File: config.mk
export PLATFORM = ihp-sg13g2
export DESIGN_NAME = instr_sequencer
export DESIGN_NICKNAME = d
export VERILOG_FILES = /design/src/rtl/instr_sequencer.sv
export SDC_FILE = /design/constraint.sdc
export NUM_CORES = 1
export LEC_CHECK = 0
export CAP_MARGIN = 5
export CORE_MARGIN = 24
export CORE_UTILIZATION = 60
export DETAILED_ROUTE_END_ITERATION = 8
export DONT_BUFFER_PORTS = 1
export GPL_TIMING_DRIVEN = 0
export PLACE_DENSITY = 0.79
export SLEW_MARGIN = 20
export SYNTH_ARGS = -nofsm -noshare
export SYNTH_HDL_FRONTEND = slang
export SYNTH_SLANG_ARGS = --single-unit
File: constraint.sdc
create_clock -name clk -period 1.3 [get_ports clk]
set_input_delay 0.325 -clock clk [delete_from_list [all_inputs] [get_ports clk]]
set_output_delay 0.325 -clock clk [all_outputs]
set_load 0.02 [all_outputs]
File: src/rtl/instr_sequencer.sv
// rtl/instr_sequencer.sv - fetch/decode/execute control FSM that owns the PC
// Optional single-step mode: define SEQ_SINGLE_STEP_EN (adds step port and WAIT_STEP state).
module instr_sequencer #(
  parameter int unsigned       ADDR_W      = 8,
  parameter logic [ADDR_W-1:0] RESET_PC    = '0,
  parameter logic [15:0]       HALT_OPCODE = 16'hFFFF
) (
  input  logic              clk,
  input  logic              rst_n,
  input  logic              start,
`ifdef SEQ_SINGLE_STEP_EN
  input  logic              step,
`endif
  output logic              imem_req,
  output logic [ADDR_W-1:0] imem_addr,
  input  logic              imem_ack,
  input  logic [15:0]       imem_rdata,
  output logic [15:0]       instr_out,
  input  logic              dec_isjump,
  input  logic              dec_isjumpz,
  input  logic              dec_write,
  input  logic              dec_show,
  input  logic [7:0]        dec_addr,
  input  logic              alu_zero,
  output logic              rf_we,
  output logic              show_valid,
  input  logic              show_ready,
  output logic              busy,
  output logic              halted
);

`ifdef SEQ_SINGLE_STEP_EN
  typedef enum logic [2:0] {
    st_idle, st_fetch, st_decode, st_exec, st_wb, st_show, st_halt, st_wait_step
  } state_t;
  localparam state_t RESUME_ST = st_wait_step;
`else
  typedef enum logic [2:0] {
    st_idle, st_fetch, st_decode, st_exec, st_wb, st_show, st_halt
  } state_t;
  localparam state_t RESUME_ST = st_fetch;
`endif

  state_t            state, state_n;
  logic [ADDR_W-1:0] pc, pc_n, pc_inc, jump_tgt;
  logic [15:0]       instr_n;
  logic              zero_flag, zero_flag_n;

  assign pc_inc    = pc + ADDR_W'(1);
  assign imem_addr = pc;

  generate
    if (ADDR_W >= 8) begin : g_wide_tgt
      assign jump_tgt = ADDR_W'(dec_addr);
    end else begin : g_narrow_tgt
      assign jump_tgt = dec_addr[ADDR_W-1:0];
    end
  endgenerate

  always_ff @(posedge clk or negedge rst_n) begin
    if (!rst_n) begin
      state     <= st_idle;
      pc        <= RESET_PC;
      instr_out <= '0;
      zero_flag <= 1'b0;
    end else begin
      state     <= state_n;
      pc        <= pc_n;
      instr_out <= instr_n;
      zero_flag <= zero_flag_n;
    end
  end

  // Outputs are decoded from the state so an async reset drops them at once.
  always_comb begin
    state_n     = state;
    pc_n        = pc;
    instr_n     = instr_out;
    zero_flag_n = zero_flag;
    imem_req    = 1'b0;
    rf_we       = 1'b0;
    show_valid  = 1'b0;
    busy        = 1'b1;
    halted      = 1'b0;
    case (state)
      st_idle, st_halt: begin
        busy   = 1'b0;
        halted = (state == st_halt);
        if (start) begin
          pc_n    = RESET_PC;
          state_n = st_fetch;
        end
      end
      st_fetch: begin
        imem_req = 1'b1;
        if (imem_ack) begin
          instr_n = imem_rdata;
          state_n = st_decode;
        end
      end
      st_decode: state_n = st_exec;
      st_exec: begin
        // Halt beats every decoder flag; jumps leave zero_flag untouched.
        if (instr_out == HALT_OPCODE) begin
          state_n = st_halt;
        end else if (dec_isjump) begin
          pc_n    = jump_tgt;
          state_n = RESUME_ST;
        end else if (dec_isjumpz) begin
          pc_n    = zero_flag ? jump_tgt : pc_inc;
          state_n = RESUME_ST;
        end else if (dec_show) begin
          state_n = st_show;
        end else if (dec_write) begin
          state_n = st_wb;
        end else begin
          zero_flag_n = alu_zero;
          pc_n        = pc_inc;
          state_n     = RESUME_ST;
        end
      end
      st_wb: begin
        rf_we       = 1'b1;
        zero_flag_n = alu_zero;
        pc_n        = pc_inc;
        state_n     = RESUME_ST;
      end
      st_show: begin
        show_valid = 1'b1;
        if (show_ready) begin
          pc_n    = pc_inc;
          state_n = RESUME_ST;
        end
      end
`ifdef SEQ_SINGLE_STEP_EN
      st_wait_step: begin
        if (step) state_n = st_fetch;
      end
`endif
      default: state_n = st_idle;
    endcase
  end

endmodule

==> results of run 1 <==
==> worst paths after layout <==
kind / to / cells past startpoint / from
setup / recovery: imem_addr[3] / 8 / instr_out[3]
hold / removal: instr_out[3] / 0 / rst_n
setup reg to reg: imem_addr[3] / 8 / instr_out[3]
hold reg to reg: zero_flag / 1 / zero_flag
max in group asynchronous: state[0] / 0 / rst_n
min in group clk: state[0] / 2 / start
==> cell usage after synthesis (4+ instances only) <==
cell type | number | share of area [%]
dfrbpq_1 | 28 | 52
nor2_1 | 17 | 4.6
mux2_1 | 16 | 11
o21ai_1 | 12 | 4.1
a21oi_1 | 8 | 2.7
inv_1 | 6 | 1.2
nand2_1 | 6 | 1.6
a221oi_1 | 5 | 2.7
a22oi_1 | 5 | 2.0
nand4_1 | 5 | 2.0
and2_1 | 4 | 1.4
buf_2 | 4 | 1.4
nand2b_1 | 4 | 1.4
xnor2_1 | 4 | 2.2
==> where the power goes <==
part	internal, mW	switching (mW)
Combinational	0.607	0.419
Sequential	1.76	0.462
Clock	0.0775	0.160
==> critical path, stage by stage, from the launching register on <==
cell and delay (ns):
dfrbpq_2 0.25, nand4_1 0.13, or4_1 0.25, a221oi_1 0.16, buf_4 0.15, buf_16 0.08, buf_16 0.07, nand2_2 0.04
o21ai_1 0.04
==> metrics by stage <==
stage | setup WS, ns | std cells | power (mW) | instance area (µm²) | utilization [%]
after CTS | -0.0312 | 156 | 3.46 | 2860 | 71.5
after detailed placement | -0.318 | 148 | 3.05 | 2690 | 67.1
after global placement | -0.0959 | 144 | 2.98 | 2660 | 66.4
final | 0.00732 | 157 | 3.49 | 2900 | 72.5
after global routing | -0.0955 | 157 | 3.68 | 2900 | 72.5
after floorplan | 0.0542 | 144 | 2.79 | 2660 | -
==> registers in the layout, indices dropped and copies added, names as in the netlist <==
| register | count |
|---|---|
| imem_addr | 8 |
| instr_out | 16 |
| state | 3 |
| zero_flag | 1 |
==> routing by layer <==
layer   vias to the layer above  wire (µm)
Metal1                      561          -
Metal2                      487       3040
Metal3                       32       2470
Metal4                        0        124
Metal5                        -          0
==> layout make-up <==
class                           instances  area (µm²)
Buffer                                  7         134
Inverter                                6        32.7
Clock buffer                            5        45.4
Multi-Input combinational cell        103        1150
Sequential cell                        28        1400
Timing Repair Buffer                    8         134
Fill cell                             182        1100
==> cells by family (layout without fill, tap and decap cells) <==
logic type / count (synthesis) / after routing
simple gates: 49 / 49
compound gates: 33 / 33
flops: 28 / 28
mux: 17 / 17
buf+inv: 13 / 26
xor+xnor: 4 / 4
==> timing repair <==
action / CTS / global route
setup buffers: 3 / 1
resized for setup: 26 / 10
pin swaps: 5 / 8
endpoints found under the setup margin: 18 / 18
hold buffers: 0 / 0
==> out/metrics.csv, run 1 <==
metric,value,unit
status,"finished, final reports clean",
clk sinks,28,
global-route wire length before repair,8150,µm
largest family of logic cells by synthesized area,simple AND/OR/NAND/NOR gates,
ratio of cells with drive above 1 in the final layout,26.1,%
number of antenna diodes,0,
worst clock skew on the final layout,0.00791,ns
crit path capture type,flop,
syn nets,178,
NumNets Final,193,
well tap count,0,
setup-violating endpoint count in the final report,0,
Register-to-Register Setup Slack,0.007,ns
starting utilization of the core area,66.4,%
vias in the first global route,1096,
maximum fanout encountered on the critical timing path,8,
Critical Path Source Type,flop,
"Remaining Overflow, GRT",0,
VDD IR-drop max,7970,µV
number of iterations in the first detailed-routing pass,4,
Final Cycle Share,99.4,%
remaining number of nets flagged by the antenna check after routing,0,
Final Max Tran Viols,0,
Metal3 GRT Util,9.35,%
setup TNS,0,ns
maximum frequency from static timing analysis,0.774,GHz
worst setup path category,reg2reg,
time the worst path needs with I/O delays and setup,1.29,ns
Clock Tree Root,buf_2,
mux cell area share after synthesis,11.7,%
floorplan die height,115,µm
syn_area_per_cell,18.5,µm²
total detailed-routing wirelength,5640,µm
"Distinct cells, synth",27,
most common library cell in the layout ignoring fill and taps,dfrbpq_2,
ratio of routed vias to standard cells,6.88,
power per cell area,1200,nW/µm²
Wirelength per Cell,35.9,µm
Gate Count Post-Synth,144,
# rows,16,
clock latency reported for the late side of the worst-skew pair,0.21,ns
Die Outline Area,13100,µm²
global-route Metal4 utilization,0,%
Die W,115,µm
"buffers from clock root to sink, at most",2,
number of top-level pins,63,
leakage power total,86.1,nW
Min-Delay Path Class,in2async,
Worst EP arrival,1.38,ns
placed wire-length estimate after detailed placement,4480,µm
pins over their fanout limit,0,
Port Buffer Count,0,
worst slew margin relative to its limit,86.3,%
count of H-tree levels built during CTS,2,
hold_ws,0.211,ns
setup repair after global routing missed its margin,true,
xor and xnor fraction of the mapped netlist area,2.18,%
area of the mapped netlist,2660,µm²
number of design-rule violations left by the first detailed-router iteration,81,
Compound-Gate Fraction of Synth Area,13.0,%
number of max-cap violations,0,
flip-flop cell with the highest count after synthesis,dfrbpq_1,
number of warning messages in the yosys log,1,
number of hold violations in the final report,0,
CTS tree,done,
Least-Margin Pin Slew,0.342,ns
Metal2 routing resource usage after global routing,15.3,%
Worst-path clk slew,0.08,ns
Post-route DRC,0,
area added between synthesis and finish,9.21,%
core area,4010,µm²
total CTS buffers,5,
total track usage,5.99,%
global routing's busiest layer,Metal2,
sequential cell area fraction in the yosys report,51.6,%
pin count of the biggest net entering global routing,29,
Placer Congestion,0.538,
antenna violations before repair,0,
simple-gate area share of the yosys netlist,16.2,%
most frequent cells in the layout,"dfrbpq_2 (18), nor2_1 (16), mux2_1 (16), o21ai_1 (12), buf_2 (11)",
#FFs+latches synth,28,
vias after detailed routing,1080,
required time of the worst setup path,1.39,ns
Note: power is estimated with default switching activity, not from simulation.
==> run 2, diff against run 1 <==
PLACE_DENSITY = 0.89   (was 0.79)
==> run 2 against run 1 <==
Compared with the run above:
- the flow now finishes with violations (negative setup slack)
- sequential share of layout area is 0.18 points higher
- critical path depth is the same
- design area down 0.37%
- cell count unchanged
- fmax decreased by 1.2%
- die area unchanged
- global-route usage is 0.18 points higher
- total power up 0.41%
- highest routed layer unchanged
==> out/metrics.csv, run 2 (synthesis results as in run 1) <==
metric,value,unit
required time of the worst setup path,1.37,ns
number of max-cap violations,0,
depth of the worst register-to-register path,8,
"worst slack, placed",-0.307,ns
maximum frequency from static timing analysis,0.764,GHz
number of hold violations in the final report,0,
cell area after placement,2690,µm²
status,finished with violations,
area added between synthesis and finish,8.80,%
setup TNS,-0.00828,ns
worst r2r dst,imem_addr[3],
clk sinks,28,
total CTS buffers,5,
Wirelength per Cell,37.5,µm
vias in the first global route,1109,
wire length the detailed router placed on Metal2,3140,µm
CTS Hold Buffers Added,0,
capturing element of the worst setup path,imem_addr[3],
antenna violations before repair,0,
number of design-rule violations left by the first detailed-router iteration,115,
Least-Margin Pin Slew,0.336,ns
Post-route DRC,0,
Register-to-Register Setup Slack,-0.008,ns
Die W,115,µm
NumNets Final,193,
ratio of routed vias to standard cells,7.12,
worst setup path start,instr_out[9],
number of flip-flops under the largest register name,16,
count of H-tree levels built during CTS,2,
power per cell area,1210,nW/µm²
time the worst path needs with I/O delays and setup,1.31,ns
top register by number of flip-flops,instr_out,
final setup margin,-0.00828,ns
worst clock skew on the final layout,0.00860,ns
Final Max Tran Viols,0,
worst slew margin relative to its limit,86.6,%
Worst EP arrival,1.38,ns
pins over their fanout limit,0,
Placer Congestion,0.554,
Metal4 layer wire length in the routed design,153,µm
well tap count,0,
final design utilization,72.2,%
worst setup path category,reg2reg,
post-route non-filler standard cell count,157,
Clock Tree Root,buf_2,
CTS tree,done,
crit path capture type,flop,
vias after detailed routing,1118,
setup repair after global routing missed its margin,true,
setup-violating endpoint count in the final report,1,
Die Outline Area,13100,µm²
number of antenna diodes,0,
ratio of cells with drive above 1 in the final layout,24.2,%
Worst-path clk slew,0.08,ns
number of top-level pins,63,
placed wire-length estimate after detailed placement,4750,µm
leakage power total,90.7,nW
number of iterations in the first detailed-routing pass,4,
total detailed-routing wirelength,5890,µm
remaining number of nets flagged by the antenna check after routing,0,
"buffers from clock root to sink, at most",2,
"Remaining Overflow, GRT",0,
total track usage,6.18,%
cell count after placement,148,
post-route standard cell area excluding fillers,2890,µm²
most common library cell in the layout ignoring fill and taps,dfrbpq_2,
global-route wire length before repair,8370,µm
core area,4010,µm²
VDD IR-drop max,13400,µV
R2R Path Start,instr_out[9],
pin count of the biggest net entering global routing,29,
Min-Delay Path Class,in2async,
starting utilization of the core area,66.4,%
total length of routed Metal3 wires,2590,µm
# rows,16,
maximum fanout encountered on the critical timing path,8,
clock latency reported for the late side of the worst-skew pair,0.20,ns
floorplan die height,115,µm
Critical Path Source Type,flop,
Port Buffer Count,0,
failing checks,negative setup slack,
Final Cycle Share,101,%
most frequent cells in the layout,"dfrbpq_2 (18), nor2_1 (16), mux2_1 (16), o21ai_1 (12), dfrbpq_1 (10)",
-- run 2: changes by cell type in the layout (fill, tap and decap cells not counted) --
cell / change
nand2b_1: +1
buf_8: -1
buf_1: +1
buf_4: +1
nand2b_2: -1
buf_2: -2
dlygate4sd1_1: +1
-- run 2: layer usage --
metal | part of all wire [%] | vias up | global-route usage [%]
Metal5 | 0 | - | 0
Metal4 | 2.6 | 0 | 0.148
Metal3 | 44 | 39 | 9.57
Metal2 | 53 | 514 | 15.7
Metal1 | - | 565 | -
-- run 2: through the flow --
stage / hold WS (ns) / total power [mW]
6_report: 0.221 / 3.50
3_3_place_gp: 0.311 / 2.98
2_1_floorplan: 0.299 / 2.79
5_1_grt: 0.204 / 3.67
3_5_place_dp: 0.317 / 3.07
4_1_cts: 0.222 / 3.50
-- run 2: critical path: stages, from the launching register on --
cell	delay, ns
dfrbpq_2	0.24
nand4_1	0.15
or4_1	0.24
a221oi_1	0.17
buf_4	0.16
buf_16	0.08
buf_16	0.07
nand2_2	0.04
o21ai_1	0.05
-- run 2: worst min-delay path by stage --
stage                         start           end  slack [ns]  cells after the start
final                         rst_n  instr_out[2]        0.22                      0
after global routing          rst_n  instr_out[6]        0.20                      0
after CTS                     rst_n  instr_out[2]        0.22                      0
after detailed placement  zero_flag     zero_flag        0.32                      1
after global placement    zero_flag     zero_flag        0.31                      1
after floorplan           zero_flag     zero_flag        0.30                      1
-- run 2: what timing repair did --
| action | in CTS | in global routing |
|---|---|---|
| gates resized for setup | 29 | 4 |
| gates cloned | 0 | 0 |
| setup buffers | 4 | 0 |
| setup endpoints to repair | 18 | 16 |
| hold endpoints to repair | 0 | 0 |
| pin swaps | 8 | 5 |
-- run 2: final cells by class --
cell class	count	area (µm²)
Multi-Input combinational cell	103	1150
Buffer	7	131
Timing Repair Buffer	8	132
Clock buffer	5	45.4
Fill cell	168	1110
Inverter	6	32.7
Sequential cell	28	1400
-- run 2: report_power, final --
group | internal (mW) | switching (mW)
clock network | 0.0776 | 0.157
registers | 1.76 | 0.483
logic | 0.595 | 0.427
total | 2.43 | 1.07
==> run 3, diff against run 2 <==
ABC_AREA = 1   (was unset)
MAX_ROUTING_LAYER = Metal4   (was unset)
==> run 3 against run 2 <==
Compared with the run above:
- the run now ends clean
- clock power is 4% higher
- sequential power is 3% higher
- hold slack worse by 0.0093 ns
- largest cell class unchanged
==> out/metrics.csv, run 3 <==
metric,value,unit
status,"finished, final reports clean",
number of antenna diodes,0,
starting utilization of the core area,63.4,%
Worst-path clk slew,0.08,ns
number of flip-flops under the largest register name,16,
worst setup path category,reg2reg,
vias after detailed routing,1191,
post-route standard cell area excluding fillers,2960,µm²
crit path capture type,flop,
cell accounting for the most synthesized area,dfrbpq_1,
area share of the largest cell type after synthesis,50.1,%
Gate Count Post-Synth,165,
leakage power total,101,nW
top post-synthesis cells by count,"dfrbpq_1 (28), nand2_1 (26), mux2_1 (17), nor2_1 (15), inv_1 (13)",
area of the mapped netlist,2740,µm²
required time of the worst setup path,1.38,ns
number of hold violations in the final report,0,
number of design-rule violations left by the first detailed-router iteration,89,
total CTS buffers,5,
Final Cycle Share,95.1,%
number of warning messages in the yosys log,1,
syn nets,199,
final design utilization,68.6,%
Critical Path Source Type,flop,
R2R Path Start,state[1],
sequential cell area fraction in the yosys report,50.1,%
Register-to-Register Setup Slack,0.06,ns
maximum frequency from static timing analysis,0.809,GHz
"Remaining Overflow, GRT",0,
count of H-tree levels built during CTS,2,
total track usage,8.25,%
Post-route DRC,0,
Port Buffer Count,0,
hold_ws,0.211,ns
clock latency reported for the late side of the worst-skew pair,0.21,ns
"worst slack, placed",-0.207,ns
setup-violating endpoint count in the final report,0,
cell area after placement,2750,µm²
depth of the worst register-to-register path,10,
fillers,204,
power per cell area,1250,nW/µm²
floorplan die height,116,µm
pins over their fanout limit,0,
total detailed-routing wirelength,5900,µm
#FFs+latches synth,28,
time the worst path needs with I/O delays and setup,1.24,ns
VDD IR-drop max,9340,µV
worst r2r dst,imem_addr[4],
most common library cell in the layout ignoring fill and taps,nand2_1,
worst slew margin relative to its limit,87.6,%
Placer Congestion,0.661,
ratio of routed vias to standard cells,6.40,
"Distinct cells, synth",28,
syn_area_per_cell,16.6,µm²
clk sinks,28,
number of max-cap violations,0,
"buffers from clock root to sink, at most",2,
CTS tree,done,
placed wire-length estimate after detailed placement,4560,µm
Final Max Tran Viols,0,
flip-flop cell with the highest count after synthesis,dfrbpq_1,
dominant cells by area after synthesis,"dfrbpq_1 (50%), mux2_1 (11%), nand2_1 (6.9%)",
Least-Margin Pin Slew,0.311,ns
maximum fanout encountered on the critical timing path,8,
NumNets Final,222,
Die W,116,µm
area added between synthesis and finish,8.29,%
most frequent cells in the layout,"nand2_1 (24), dfrbpq_2 (21), mux2_1 (17)",
Worst EP arrival,1.32,ns
ratio of cells with drive above 1 in the final layout,28.5,%
Clock Tree Root,buf_2,
worst clock skew on the final layout,0.00654,ns
number of top-level pins,63,
final setup margin,0.0641,ns
core area,4320,µm²
Die Outline Area,13300,µm²
setup TNS,0,ns
Min-Delay Path Class,in2async,
remaining number of nets flagged by the antenna check after routing,0,
well tap count,0,
vias in the first global route,1152,
global-route wire length before repair,8760,µm
Wirelength per Cell,31.7,µm
pin count of the biggest net entering global routing,29,
top register by number of flip-flops,instr_out,
number of iterations in the first detailed-routing pass,4,
antenna violations before repair,0,
most common cell in the netlist,dfrbpq_1,
# rows,17,
[run 3: cell families (layout without fill, tap and decap cells)]
kind of cell    count (synthesis)  count (layout)  share of synthesized area, %
simple gates                   75              75                          23.7
flops                          28              28                          50.1
mux                            17              17                          11.3
buf+inv                        20              41                          5.31
xor+xnor                        2               2                          1.06
compound gates                 23              23                          8.55
[run 3: cell type report]
cell class / count / area, µm² / area share (%)
Timing Repair Buffer: 16 / 129 / 4.35
Clock buffer: 5 / 45.4 / 1.53
Sequential cell: 28 / 1410 / 47.6
Multi-Input combinational cell: 117 / 1230 / 41.6
Inverter: 16 / 96.2 / 3.25
Buffer: 4 / 49.0 / 1.65
[run 3: layer usage]
metal,routed length [µm],vias to the layer above,global-route usage [%]
Metal5,0,-,-
Metal1,-,614,-
Metal4,218,0,0
Metal3,2430,32,8.60
Metal2,3250,545,16.1
[run 3: worst max-delay path by stage]
stage	startpoint	end	slack [ns]
final	state[1]	imem_addr[4]	0.06
after global routing	state[1]	imem_addr[2]	-0.01
after CTS	state[1]	imem_addr[4]	0.002
after detailed placement	state[1]	imem_addr[4]	-0.21
after global placement	state[1]	imem_addr[6]	0.07
after floorplan	state[1]	imem_addr[6]	0.21
[run 3: per-stage QoR]
step	power [mW]	cells
6_report	3.71	186
3_5_place_dp	3.33	167
2_1_floorplan	3.03	165
5_1_grt	3.93	186
4_1_cts	3.65	176
3_3_place_gp	3.24	165
[run 3: report_power, final]
group          internal, mW  switching, mW  total [mW]
sequential             1.82          0.501        2.32
combinational         0.571          0.581        1.15
clock                0.0777          0.166       0.244
[run 3: what timing repair did]
| item | in CTS | in global routing |
|---|---|---|
| endpoints found under the hold margin | 0 | 0 |
| pin swaps | 3 | 7 |
| resized for setup | 19 | 10 |
| hold buffers | 0 | 0 |
| setup buffers | 4 | 10 |
| setup endpoints to repair | 13 | 16 |
[run 3: worst max-delay path, cell delays in order (launching register included)]
cell and delay (ns):
dfrbpq_2 0.22, inv_1 0.08, nand2_2 0.10, buf_1 0.09
nand3_1 0.05, nand3_1 0.13, nor2_2 0.13, buf_8 0.10
buf_4 0.12, nand2_2 0.06, o21ai_1 0.04
